--- src/rtl/aes_block_serializer.sv ---
// Splits DATA_W-bit blocks into WORD_W-bit words over a valid/ready stream.
// A one-block pending buffer lets the next block load with no bubble between blocks.
module aes_block_serializer #(
   parameter int DATA_W    = 128,
   parameter int WORD_W    = 32,
   parameter int MSB_FIRST = 1
) (
   input  logic              clk,
   input  logic              reset,
   input  logic [DATA_W-1:0] in_data,
   input  logic              in_valid,
   output logic              in_ready,
   output logic [WORD_W-1:0] out_data,
   output logic              out_valid,
   input  logic              out_ready,
   output logic              out_last,
   output logic              busy
);

   localparam int N     = DATA_W / WORD_W;
   localparam int CNT_W = $clog2(N + 1);
   localparam logic [CNT_W-1:0] CNT_N   = CNT_W'(N);
   localparam logic [CNT_W-1:0] CNT_ONE = CNT_W'(1);

   generate
      if ((DATA_W % WORD_W) != 0 || N < 2) begin : g_bad_params
         $error("aes_block_serializer: DATA_W must be a multiple of WORD_W with at least 2 words");
      end
   endgenerate

   typedef enum logic {IDLE, SHIFT} state_t;

   state_t            state_reg, state_next;
   logic [DATA_W-1:0] sr_reg, sr_next;
   logic [CNT_W-1:0]  cnt_reg, cnt_next;
   logic [DATA_W-1:0] pb_reg, pb_next;
   logic              pb_valid_reg, pb_valid_next;

   logic              in_fire;
   logic              out_fire;
   logic              last_fire;
   logic [DATA_W-1:0] sr_shifted;

   assign in_ready  = !pb_valid_reg;
   assign out_valid = (state_reg == SHIFT);
   assign out_last  = (state_reg == SHIFT) && (cnt_reg == CNT_ONE);
   assign busy      = (state_reg == SHIFT) || pb_valid_reg;

   assign in_fire   = in_valid && in_ready;
   assign out_fire  = out_valid && out_ready;
   assign last_fire = out_fire && (cnt_reg == CNT_ONE);

   // The emitting end of SR is fixed; words move toward it and zeros fill in behind.
   generate
      if (MSB_FIRST != 0) begin : g_msb
         assign out_data   = sr_reg[DATA_W-1 -: WORD_W];
         assign sr_shifted = sr_reg << WORD_W;
      end else begin : g_lsb
         assign out_data   = sr_reg[WORD_W-1:0];
         assign sr_shifted = sr_reg >> WORD_W;
      end
   endgenerate

   always_ff @(posedge clk or posedge reset) begin
      if (reset) begin
         state_reg    <= IDLE;
         sr_reg       <= '0;
         cnt_reg      <= '0;
         pb_reg       <= '0;
         pb_valid_reg <= 1'b0;
      end else begin
         state_reg    <= state_next;
         sr_reg       <= sr_next;
         cnt_reg      <= cnt_next;
         pb_reg       <= pb_next;
         pb_valid_reg <= pb_valid_next;
      end
   end

   always_comb begin
      state_next    = state_reg;
      sr_next       = sr_reg;
      cnt_next      = cnt_reg;
      pb_next       = pb_reg;
      pb_valid_next = pb_valid_reg;

      case (state_reg)
         IDLE: begin
            if (in_fire) begin
               sr_next    = in_data;
               cnt_next   = CNT_N;
               state_next = SHIFT;
            end
         end
         SHIFT: begin
            if (out_fire) begin
               if (cnt_reg > CNT_ONE) begin
                  sr_next  = sr_shifted;
                  cnt_next = cnt_reg - CNT_ONE;
               end else if (pb_valid_reg) begin
                  sr_next       = pb_reg;
                  pb_valid_next = 1'b0;
                  cnt_next      = CNT_N;
               end else if (in_fire) begin
                  // Pending buffer empty: the new block goes straight into SR.
                  sr_next  = in_data;
                  cnt_next = CNT_N;
               end else begin
                  sr_next    = '0;
                  cnt_next   = '0;
                  state_next = IDLE;
               end
            end
            if (in_fire && !last_fire) begin
               pb_next       = in_data;
               pb_valid_next = 1'b1;
            end
         end
         default: begin
            state_next = IDLE;
         end
      endcase
   end

endmodule

--- config.mk ---
export PLATFORM = ihp-sg13g2
export DESIGN_NAME = aes_block_serializer
export DESIGN_NICKNAME = d
export VERILOG_FILES = /design/src/rtl/aes_block_serializer.sv
export SDC_FILE = /design/constraint.sdc
export NUM_CORES = 1
export LEC_CHECK = 0
export BUFFER_PORTS_ARGS = -buffer_cell sg13g2_buf_1
export CAP_MARGIN = 20
export CORE_MARGIN = 17
export CORE_UTILIZATION = 50
export CTS_BUF_LIST = sg13g2_buf_4 sg13g2_buf_8 sg13g2_buf_16
export DETAILED_ROUTE_END_ITERATION = 6
export PLACE_DENSITY = 0.82
export SLEW_MARGIN = 10
export SYNTH_ARGS = -nofsm -noshare
export SYNTH_HDL_FRONTEND = slang
export SYNTH_SLANG_ARGS = --single-unit
--- constraint.sdc ---
create_clock -name clk -period 5.81 [get_ports clk]
set_input_delay 1.4525 -clock clk [delete_from_list [all_inputs] [get_ports clk]]
set_output_delay 1.4525 -clock clk [all_outputs]
set_load 0.02 [all_outputs]
# Yosys cells after proc, flatten, opt, wreduce, memory -nomap -nowiden
# Index checks and enable logic that the tools add are counted.
word_totals:
  register_bits: 261
  input_bits: 132
  out_inout_bits: 36
  word_cells: 44
classes:
  n_addsub: 1
  magnitude_cmp: 1
  n_eq_ne: 4
  mux: 20
  bitwise: 1
  n_reduce_logical: 12
ops:
  columns: ["cell", "count"]
  rows:
  - ["128-bit two-way mux", 5]
  - ["128-bit one-hot mux with 2 select lines", 1]
  - ["3-bit two-way mux", 5]
  - ["1-bit two-way mux", 7]
  - ["3-bit one-hot mux with 2 select lines", 1]
  - ["1-bit logical AND", 5]
  - ["2-bit by 1-bit inequality test with 1-bit output, second input constant", 2]
  - ["2-bit AND reduction", 2]
  - ["3-bit by 1-bit equality test with 1-bit output, second input constant", 1]
  - ["3-bit by 1-bit > comparator with 1-bit output, second input constant", 1]
  - ["3-bit AND reduction", 1]
  - ["3-bit by 1-bit subtractor with 3-bit output, second input constant", 1]
  - ["1-bit logical NOT", 2]
  - ["2-bit inequality test, second input constant", 1]
  - ["1-bit one-hot mux with 2 select lines", 1]
  - ["2-bit nonzero test", 1]
  - ["1-bit logical OR", 1]
  - ["1-bit inverter", 1]

# Longest topological paths before layout
# Gate-level depths: netlist of the first run.
depth:
  depth_word: 7
  depth_mapped: 9
  depth_no_buf: 4

# Worst setup path before layout of the first run
# OpenSTA, ideal clock, no wires.
synth_path:
  kind: "register to output"
  from: "reg state_reg (netlist: out_valid)"
  to: "out out_last"
  arrival_ps: 735
  t_required_ps: 4358
  path_slack_ps: 3623
  path_stages_with_launch: 5
  n_path_buf: 2
  cell_sequence: "dfrbpq_1 buf_2 buf_1 and2_1 and2_1"
synth_between:
  elab_chain_cells: 1
synth_lines:
  columns: ["item", "line_no", "rtl"]
  rows:
  - ["start, declared", "33", "state_t state_reg, state_next;"]
  - ["start signal, assigned", "72", "state_reg <= state_next;"]
  - ["1-bit logical AND", "46", "assign out_last = (state_reg == SHIFT) && (cnt_reg == CNT_ONE);"]
  - ["end, declared", "16", "output logic out_last,"]
# Every way passes these cells.

# Worst setup path in the final report of the first run
layout_path:
  from: "in in_valid"
  to: "reg sr_reg[105]"
layout_between:
  elab_chain_cells: 6
layout_lines:
  columns: ["item", "line_no", "rtl"]
  rows:
  - ["start, declared", "11", "input logic in_valid,"]
  - ["1-bit logical AND *", "49", "assign in_fire = in_valid && in_ready;"]
  - ["128-bit two-way mux", "104", "end else if (in_fire) begin"]
  - ["128-bit two-way mux", "100", "end else if (pb_valid_reg) begin"]
  - ["128-bit two-way mux", "97", "if (cnt_reg > CNT_ONE) begin"]
  - ["128-bit two-way mux", "96", "if (out_fire) begin"]
  - ["128-bit one-hot mux with 2 select lines", "87", "case (state_reg)"]
  - ["end signal, assigned", "73", "sr_reg <= sr_next;"]
  - ["end, declared", "34", "logic [DATA_W-1:0] sr_reg, sr_next;"]
# Mark *: on every way between the ends. The rest lies on a longest branch, timed or not. The select of a mux whose other input is x is not followed.
# A chain may end at the register's enable or synchronous reset.

==> results.yml, run 1 <==
run_status:
  outcome: "complete, no violations"
cells_and_area:
  fin_nets: 1640
  fin_cells: 1514
  diodes: 0
  drive_above_1_share_pct: 3.83
  synthToLayoutAreaGrowth_pct: 12.2
pwr:
  powerDensity_mw_per_mm2: 301
  netSwitchingPower_w: 0.00219
  peakVddDrop_uv: 5710
  p_seq_share_pct: 50.9
  p_comb_share_pct: 27.9
  p_leak_nw: 1400
  intPower_w: 0.00567
  clock_power_share_pct: 21.2
  p_sw_share_pct: 27.9
critical_path:
  path_buf_inv: 7
  slowest_stage: "o21ai_1"
  worstPathArrival_ns: 3.18
  reg2reg_depth: 9
  critical_path.cell_chain: "buf_1, nand2b_2, o21ai_1, buf_2, buf_1, buf_1, buf_1, buf_1, buf_1, nor2_1, a21oi_1"
  crit_required_ns: 5.99
  crit_top_cell: "buf_1"
  crit_family: "buffers and inverters"
  cp_max_fo: 8
  startpoint_type: "input port"
  cp_num_cells: 11
  critPathMaxStageDelay_ns: 0.31
  crit_type: "input port to flop"
  end_kind: "flop"
logic_synthesis:
  yosys_warnings: 1
  synth.most_common_cell: "dfrbpq_1"
  synthesis.nets: 1377
  syn-cell-area_mm2: 0.0233
  synthFlopType: "dfrbpq_1"
  synthCells: 1245
  synth_top_area_cell: "dfrbpq_1"
  syn_avg_cell_area_um2: 18.7
  ys_seq_elements: 261
  synth_top_area_share_pct: 54.9
  synth.area.top_cells: "dfrbpq_1 (55%), mux2_1 (10%), o21ai_1 (7.6%), a22oi_1 (6.1%), a21oi_1 (5.0%)"
  synthTopCellsByCount: "dfrbpq_1 (261), o21ai_1 (195), a22oi_1 (130)"
  post_synth_num_cell_types: 24
  ys_seq_area_share_pct: 54.9
global_route:
  grt_overflow: 0
  antenna_found_initial: 0
  grt_pass1_wl_um: 74700
  grt_usage_pct: 10.1
  grt_max_degree: 9
  grt_pass1_vias: 10600
die:
  rows: 56
  fp.dieW_um: 250
  ios: 168
  die-area_mm2: 0.0624
  fp.coreArea_mm2: 0.0455
  die_h_um: 250
  taps: 0
  floorplan.initialDensity_pct: 51.1
route:
  postRouteAntennaNets: 0
  drt_iter0_drc: 802
  vias: 10500
  avgRoutedWirePerCell_um: 32.1
  drc_errors: 0
  dr.pass1.iters: 7
  vias_per_cell: 6.96
  wl_um: 48600
placement:
  port_buffers: 167
  dp_hpwl_um: 38200
  numPlacedInstances: 1464
  gp_congestion: 0.506
clock_tree:
  clock_latency_ns: 0.31
  postCtsResizedCells: 0
  cts_tree: "done"
  clkTransAtPathRegs_ns: 0.02
  cts_setup_buffers: 0
  clock_path_buffers: 3
  numCtsBuffers: 42
  holdBufCountCts: 0
  cts_max_level: 3
  cts_root_buffer: "buf_8"
  numClockSinks: 261
sta:
  hold_viol_final: 0
  max_slew_margin_pct: 79.9
  fanout_violations: 0
  grt_setup_unrepaired: "no"
  clock_skew_ns: 0.00760
  finalCritPeriodShare_pct: 51.6
  tightest_slew_ns: 0.505
  fin_setup_tns_ns: 0
  fin_crit_ns: 3.00
  slew_violations: 0
  setup_viol: 0
  max_freq_mhz: 333
job:
  drv_cap: 0
min_path:
  hp-class: "flop to flop"
  hold_depth: 2
tightest hold or removal path: stages (launching register included):
cell and delay (ns):
dfrbpq_1 0.17, nor2_1 0.06, a21oi_1 0.03
per-stage QoR:
| stage | setup WS, ns | utilization (%) | instance area [µm²] | hold WS, ns | power, W |
|---|---|---|---|---|---|
| after floorplan | 1.92 | - | 23300 | 0.279 | 0.00573 |
| after global placement | 2.64 | 52.8 | 24100 | 0.292 | 0.00606 |
| after detailed placement | 2.54 | 52.8 | 24100 | 0.294 | 0.00615 |
| after CTS | 2.86 | 57.4 | 26100 | 0.301 | 0.00784 |
| after global routing | 2.70 | 57.4 | 26100 | 0.313 | 0.00821 |
| final | 2.81 | 57.4 | 26100 | 0.298 | 0.00786 |
cell families after synthesis:
kind of cell / synth area share [%]
compound gates: 18.9
flops: 54.9
simple gates: 7.86
buf+inv: 8.24
mux: 10.1
cell usage in the layout, fill, tap and decap left out, types with 3 or more instances in the layout:
master    synthesis  final
buf_16           11     40
a21o_1            3      3
buf_1            67    367
inv_1             4      3
dfrbpq_1        261    261
nor2_1          129    129
a22oi_1         130    130
o21ai_1         195    195
and2_1            4      4
buf_8            12     10
a21oi_1         127    127
mux2_1          129    129
nand2_1         102    102
layer usage:
layer   track usage [%]  wire [µm]
Metal5                0         66
Metal4            0.216       2140
Metal3             15.6      21200
Metal2             25.7      25200
power groups by stage:
stage	sequential [W]	clock, W	combinational (W)
floorplan	0.00390	0	0.00183
global placement	0.00399	0	0.00207
detailed placement	0.00402	0	0.00213
CTS	0.00400	0.00167	0.00217
global route	0.00407	0.00173	0.00242
finish	0.00400	0.00167	0.00219
layout make-up:
class | count | area [µm²]
multi-input cells | 831 | 8570
inverters | 4 | 23.6
repair buffers | 368 | 2670
clock buffers | 50 | 2050
flip-flops and latches | 261 | 12800
fillers | 2296 | 19400
worst paths after layout:
| check | startpoint | end | slack [ns] |
|---|---|---|---|
| max in group asynchronous | reset | sr_reg[101]$_DFFE_PP0P_ | 2.97 |
| min in group asynchronous | reset | pb_reg[2]$_DFFE_PP0P_ | 1.38 |
| max reg2reg | cnt_reg[1]$_DFFE_PP0P_ | sr_reg[71]$_DFFE_PP0P_ | 3.37 |
| min | sr_reg[127]$_DFFE_PP0P_ | sr_reg[127]$_DFFE_PP0P_ | 0.30 |
| max | in_valid | sr_reg[105]$_DFFE_PP0P_ | 2.81 |
| min reg2reg | sr_reg[127]$_DFFE_PP0P_ | sr_reg[127]$_DFFE_PP0P_ | 0.30 |
Power figures use the tool's default switching activity.
==> inputs of run 2 (changes only) <==
--- a/config.mk
+++ b/config.mk
@@ -11,7 +11,7 @@
 export CORE_UTILIZATION = 50
 export CTS_BUF_LIST = sg13g2_buf_4 sg13g2_buf_8 sg13g2_buf_16
 export DETAILED_ROUTE_END_ITERATION = 6
-export PLACE_DENSITY = 0.82
+export PLACE_DENSITY = 0.79
 export SLEW_MARGIN = 10
 export SYNTH_ARGS = -nofsm -noshare
 export SYNTH_HDL_FRONTEND = slang
==> constraint.sdc (replaced) <==
create_clock -name clk -period 2.85 [get_ports clk]
set_input_delay 0.7125 -clock clk [delete_from_list [all_inputs] [get_ports clk]]
set_output_delay 0.7125 -clock clk [all_outputs]
set_load 0.02 [all_outputs]
==> run 2 against run 1 <==
Sequential power is 100% higher. Count of clock-buffer cells in the layout unchanged. Setup slack worse by 1.9 ns. Largest power group unchanged. Highest routed layer is now Metal4.
==> results.yml, run 2 (synthesis gave the netlist of run 1 again) <==
placement:
  dp_hpwl_um: 38800
  gp_congestion: 0.523
  place_area_mm2: 0.0244
  port_buffers: 167
  numPlacedInstances: 1498
die:
  rows: 56
  fp.dieW_um: 250
  taps: 0
  fp.coreArea_mm2: 0.0455
  die-area_mm2: 0.0624
  ios: 168
  floorplan.initialDensity_pct: 51.1
  die_h_um: 250
route:
  wl_um: 49200
  vias: 10500
  wl_metal3_um: 21700
  drt_iter0_drc: 606
  avgRoutedWirePerCell_um: 31.8
  dr.pass1.iters: 5
  wl_metal4_um: 2180
  drc_errors: 0
  vias_per_cell: 6.79
  wl_metal2_um: 25300
  postRouteAntennaNets: 0
clock_tree:
  cts_setup_buffers: 0
  numClockSinks: 261
  postCtsResizedCells: 0
  holdBufCountCts: 0
  cts_root_buffer: "buf_8"
  clock_path_buffers: 3
  cts_tree: "done"
  cts_max_level: 3
  clkTransAtPathRegs_ns: 0.03
  clock_latency_ns: 0.30
  numCtsBuffers: 42
critical_path:
  path_buf_inv: 6
  crit_family: "buffers and inverters"
  slowest_stage: "buf_1"
  end_kind: "flop"
  cp_max_fo: 8
  crit_type: "flop to flop"
  rrSetupSlack_ns: 0.91
  critical_path.cell_chain: "buf_1, buf_1, buf_1, buf_1, buf_1, buf_1, o21ai_1, o21ai_1, a22oi_1, a21oi_1"
  startpoint_type: "flop"
  crit_required_ns: 3.02
  crit_top_cell: "buf_1"
  worstPathArrival_ns: 2.10
  critPathMaxStageDelay_ns: 0.22
cells_and_area:
  mostFrequentLayoutCells: "buf_1 (387), dfrbpq_1 (261), o21ai_1 (195), a22oi_1 (130)"
  fin_cells: 1548
  fin_util_pct: 58.1
  synthToLayoutAreaGrowth_pct: 13.6
  layout_commonest_cell: "buf_1"
  diodes: 0
  fin_nets: 1674
  design_area_mm2: 0.0264
  drive_above_1_share_pct: 4.65
pwr:
  powerDensity_mw_per_mm2: 610
  peakVddDrop_uv: 9360
  power_w: 0.0161
  p_leak_nw: 1390
global_route:
  grt_overflow: 0
  antenna_found_initial: 0
  grt_pass1_vias: 10600
  grt_usage_pct: 10.3
  grt_pass1_wl_um: 75400
  grt_max_degree: 9
sta:
  finalCritPeriodShare_pct: 67.9
  tightest_slew_ns: 0.560
  max_slew_margin_pct: 77.7
  grt_setup_unrepaired: "no"
  hold_viol_final: 0
  setup_viol: 0
  fin_setup_tns_ns: 0
  fanout_violations: 0
  max_freq_mhz: 517
  slew_violations: 0
  fin_crit_ns: 1.94
  clock_skew_ns: 0.00647
run_status:
  outcome: "complete, no violations"
job:
  drv_cap: 0
min_path:
  hp-class: "flop to flop"
## run 2: power breakdown
group          switching (W)  total [W]  internal (W)
Clock                0.00110    0.00339       0.00229
Sequential          0.000675    0.00816       0.00748
Combinational        0.00272    0.00458       0.00187
## run 2: tightest hold or removal path, stage by stage (launching register included)
cell,delay [ns]
dfrbpq_1,0.17
nor2_1,0.06
a21oi_1,0.03
## run 2: final cells by class
cell class / count / area, µm²
clock buffers: 50 / 2050
inverters: 4 / 27.2
multi-input cells: 831 / 8570
repair buffers: 402 / 3000
flip-flops and latches: 261 / 12800
fillers: 2287 / 19100
## run 2: worst paths after layout
path,endpoint,start,depth (start not counted)
max,sr_reg[93]$_DFFE_PP0P_,cnt_reg[1]$_DFFE_PP0P_,10
min,sr_reg[119]$_DFFE_PP0P_,sr_reg[119]$_DFFE_PP0P_,2
max reg2reg,sr_reg[93]$_DFFE_PP0P_,cnt_reg[1]$_DFFE_PP0P_,10
min reg2reg,sr_reg[119]$_DFFE_PP0P_,sr_reg[119]$_DFFE_PP0P_,2
max in group asynchronous,pb_reg[119]$_DFFE_PP0P_,reset,5
min in group asynchronous,sr_reg[54]$_DFFE_PP0P_,reset,3
## run 2: layer usage
metal	vias to the layer above	global-route usage, %	share of wire (%)
Metal5	-	0	0
Metal4	0	0.285	4.4
Metal3	339	16.2	44
Metal2	4946	25.7	52
Metal1	5222	-	-
## run 2: through the flow
stage | setup slack, ns | hold slack (ns)
after floorplan | 0.784 | 0.279
after global placement | 0.758 | 0.291
after detailed placement | 0.705 | 0.292
after CTS | 0.970 | 0.303
after global routing | 0.783 | 0.316
final | 0.914 | 0.301
==> inputs of run 3 (changes only) <==
--- a/config.mk
+++ b/config.mk
@@ -11,7 +11,7 @@
 export CORE_UTILIZATION = 50
 export CTS_BUF_LIST = sg13g2_buf_4 sg13g2_buf_8 sg13g2_buf_16
 export DETAILED_ROUTE_END_ITERATION = 6
-export PLACE_DENSITY = 0.79
+export PLACE_DENSITY = 0.82
 export SLEW_MARGIN = 10
 export SYNTH_ARGS = -nofsm -noshare
 export SYNTH_HDL_FRONTEND = slang
==> constraint.sdc (replaced) <==
create_clock -name clk -period 1.63 [get_ports clk]
set_input_delay 0.4075 -clock clk [delete_from_list [all_inputs] [get_ports clk]]
set_output_delay 0.4075 -clock clk [all_outputs]
set_load 0.02 [all_outputs]
==> run 3 against run 2 <==
Via count increased by 1.5%. Hold slack got worse by 0.0033 ns. Combinational power up 77%. Highest routed layer unchanged. Non-clock buffer count is 5 lower. Setup slack got worse by 0.79 ns. Register-to-register slack got worse by 0.79 ns. Clock power grew 75%. Critical endpoint is now sr_reg[42]$_DFFE_PP0P_. Sequential cell count unchanged.
==> results.yml, run 3 (synthesis gave the netlist of run 1 again) <==
run_status:
  outcome: "complete, no violations"
critical_path:
  crit_top_cell: "buf_2"
  slowest_stage: "dfrbpq_1"
  worstPathArrival_ns: 1.68
  critPathMaxStageDelay_ns: 0.27
  critical_path.cell_chain: "or2_2, o21ai_1, buf_4, buf_2, buf_2, a22oi_1, a21oi_1"
  crit_type: "flop to flop"
  end_kind: "flop"
  crit_required_ns: 1.81
  startpoint_type: "flop"
  cp_max_fo: 8
die:
  ios: 168
  floorplan.initialDensity_pct: 51.1
  fp.coreArea_mm2: 0.0455
  fp.dieW_um: 250
  rows: 56
  die-area_mm2: 0.0624
  die_h_um: 250
  taps: 0
route:
  drt_iter0_drc: 813
  vias: 10700
  wl_um: 49300
  drc_errors: 0
  dr.pass1.iters: 5
  vias_per_cell: 6.91
  avgRoutedWirePerCell_um: 31.9
  postRouteAntennaNets: 0
global_route:
  grt_overflow: 0
  antenna_found_initial: 0
  grtUsagemetal4_pct: 0.480
  grt_usage_pct: 10.2
  use_metal3_pct: 16.2
  grt_pass1_vias: 10800
  grtUsagemetal2_pct: 25.0
  grt_max_degree: 9
  busiest_layer: "Metal2"
  grt_pass1_wl_um: 74900
sta:
  hold_viol_final: 0
  fanout_violations: 0
  tightest_slew_ns: 0.240
  timing.hold.ws_ns: 0.298
  fin_setup_tns_ns: 0
  fin_crit_ns: 1.51
  max_freq_mhz: 663
  grt_setup_unrepaired: "no"
  clock_skew_ns: 0.00808
  max_slew_margin_pct: 90.4
  finalCritPeriodShare_pct: 92.5
  setup_viol: 0
  slew_violations: 0
clock_tree:
  clkTransAtPathRegs_ns: 0.03
  numClockSinks: 261
  cts_max_level: 3
  cts_root_buffer: "buf_8"
  clock_latency_ns: 0.30
  cts_tree: "done"
  clock_path_buffers: 3
  numCtsBuffers: 42
job:
  drv_cap: 0
pwr:
  powerDensity_mw_per_mm2: 1060
  p_leak_nw: 1390
  peakVddDrop_uv: 19700
min_path:
  hp-class: "flop to flop"
cells_and_area:
  diodes: 0
  synthToLayoutAreaGrowth_pct: 14.6
  n_fill_cell: 2241
  mostFrequentLayoutCells: "buf_1 (334), dfrbpq_1 (261), o21ai_1 (195), a22oi_1 (130)"
  layout_commonest_cell: "buf_1"
  fin_nets: 1669
  fin_util_pct: 58.6
  drive_above_1_share_pct: 7.84
placement:
  dp_hpwl_um: 38500
  port_buffers: 167
  gp_congestion: 0.507
-- run 3: critical path: cells and delay by family, from the launching register on --
kind | cells | cell delay, ns
buffers and inverters | 3 | 0.41
flip-flops | 1 | 0.27
AND/OR/NAND/NOR | 1 | 0.27
AO/OA/AOI/OAI | 3 | 0.43
-- run 3: final cells by class --
| type | count | area, µm² | share of cell area, % |
|---|---|---|---|
| inverters | 4 | 34.5 | 0.129 |
| flip-flops and latches | 261 | 12800 | 47.9 |
| multi-input cells | 831 | 8570 | 32.1 |
| clock buffers | 50 | 2050 | 7.68 |
| repair buffers | 397 | 3230 | 12.1 |
-- run 3: metrics by stage --
step / worst slack [ns] / std cells / cell area (µm²) / power [W]
after CTS: 0.0464 / 1543 / 26700 / 0.0283
after global routing: 0.0140 / 1543 / 26700 / 0.0296
after detailed placement: 0.0761 / 1493 / 24600 / 0.0222
after floorplan: 0.447 / 1245 / 23300 / 0.0204
final: 0.122 / 1543 / 26700 / 0.0284
after global placement: 0.152 / 1493 / 24600 / 0.0219
-- run 3: path summary, 6_finish.rpt --
| kind | from | to | slack [ns] | depth (start not counted) |
|---|---|---|---|---|
| worst max-delay path | cnt_reg[2]$_DFFE_PP0P_ | sr_reg[42]$_DFFE_PP0P_ | 0.12 | 7 |
| worst min-delay path | sr_reg[117]$_DFFE_PP0P_ | sr_reg[117]$_DFFE_PP0P_ | 0.30 | 2 |
| worst max register to register | cnt_reg[2]$_DFFE_PP0P_ | sr_reg[42]$_DFFE_PP0P_ | 0.12 | 7 |
| worst min register to register | sr_reg[117]$_DFFE_PP0P_ | sr_reg[117]$_DFFE_PP0P_ | 0.30 | 2 |
| max in group asynchronous | reset | sr_reg[90]$_DFFE_PP0P_ | 0.72 | 5 |
| min in group asynchronous | reset | sr_reg[93]$_DFFE_PP0P_ | 0.47 | 3 |
-- run 3: per-layer routing --
metal / share of wire, % / wire length [µm]
Metal3: 45 / 22100
Metal5: 0 / 0
Metal2: 50 / 24800
Metal4: 4.8 / 2380
-- run 3: repair_timing --
item	CTS	global route
hold buffers	0	0
hold endpoints to repair	0	0
resized for setup	0	3
setup endpoints to repair	0	34
setup buffers	0	0
-- run 3: where the power goes --
part | switching [W] | internal (W)
clock network | 0.00193 | 0.00400
logic | 0.00468 | 0.00341
registers | 0.00126 | 0.0131
total | 0.00787 | 0.0205
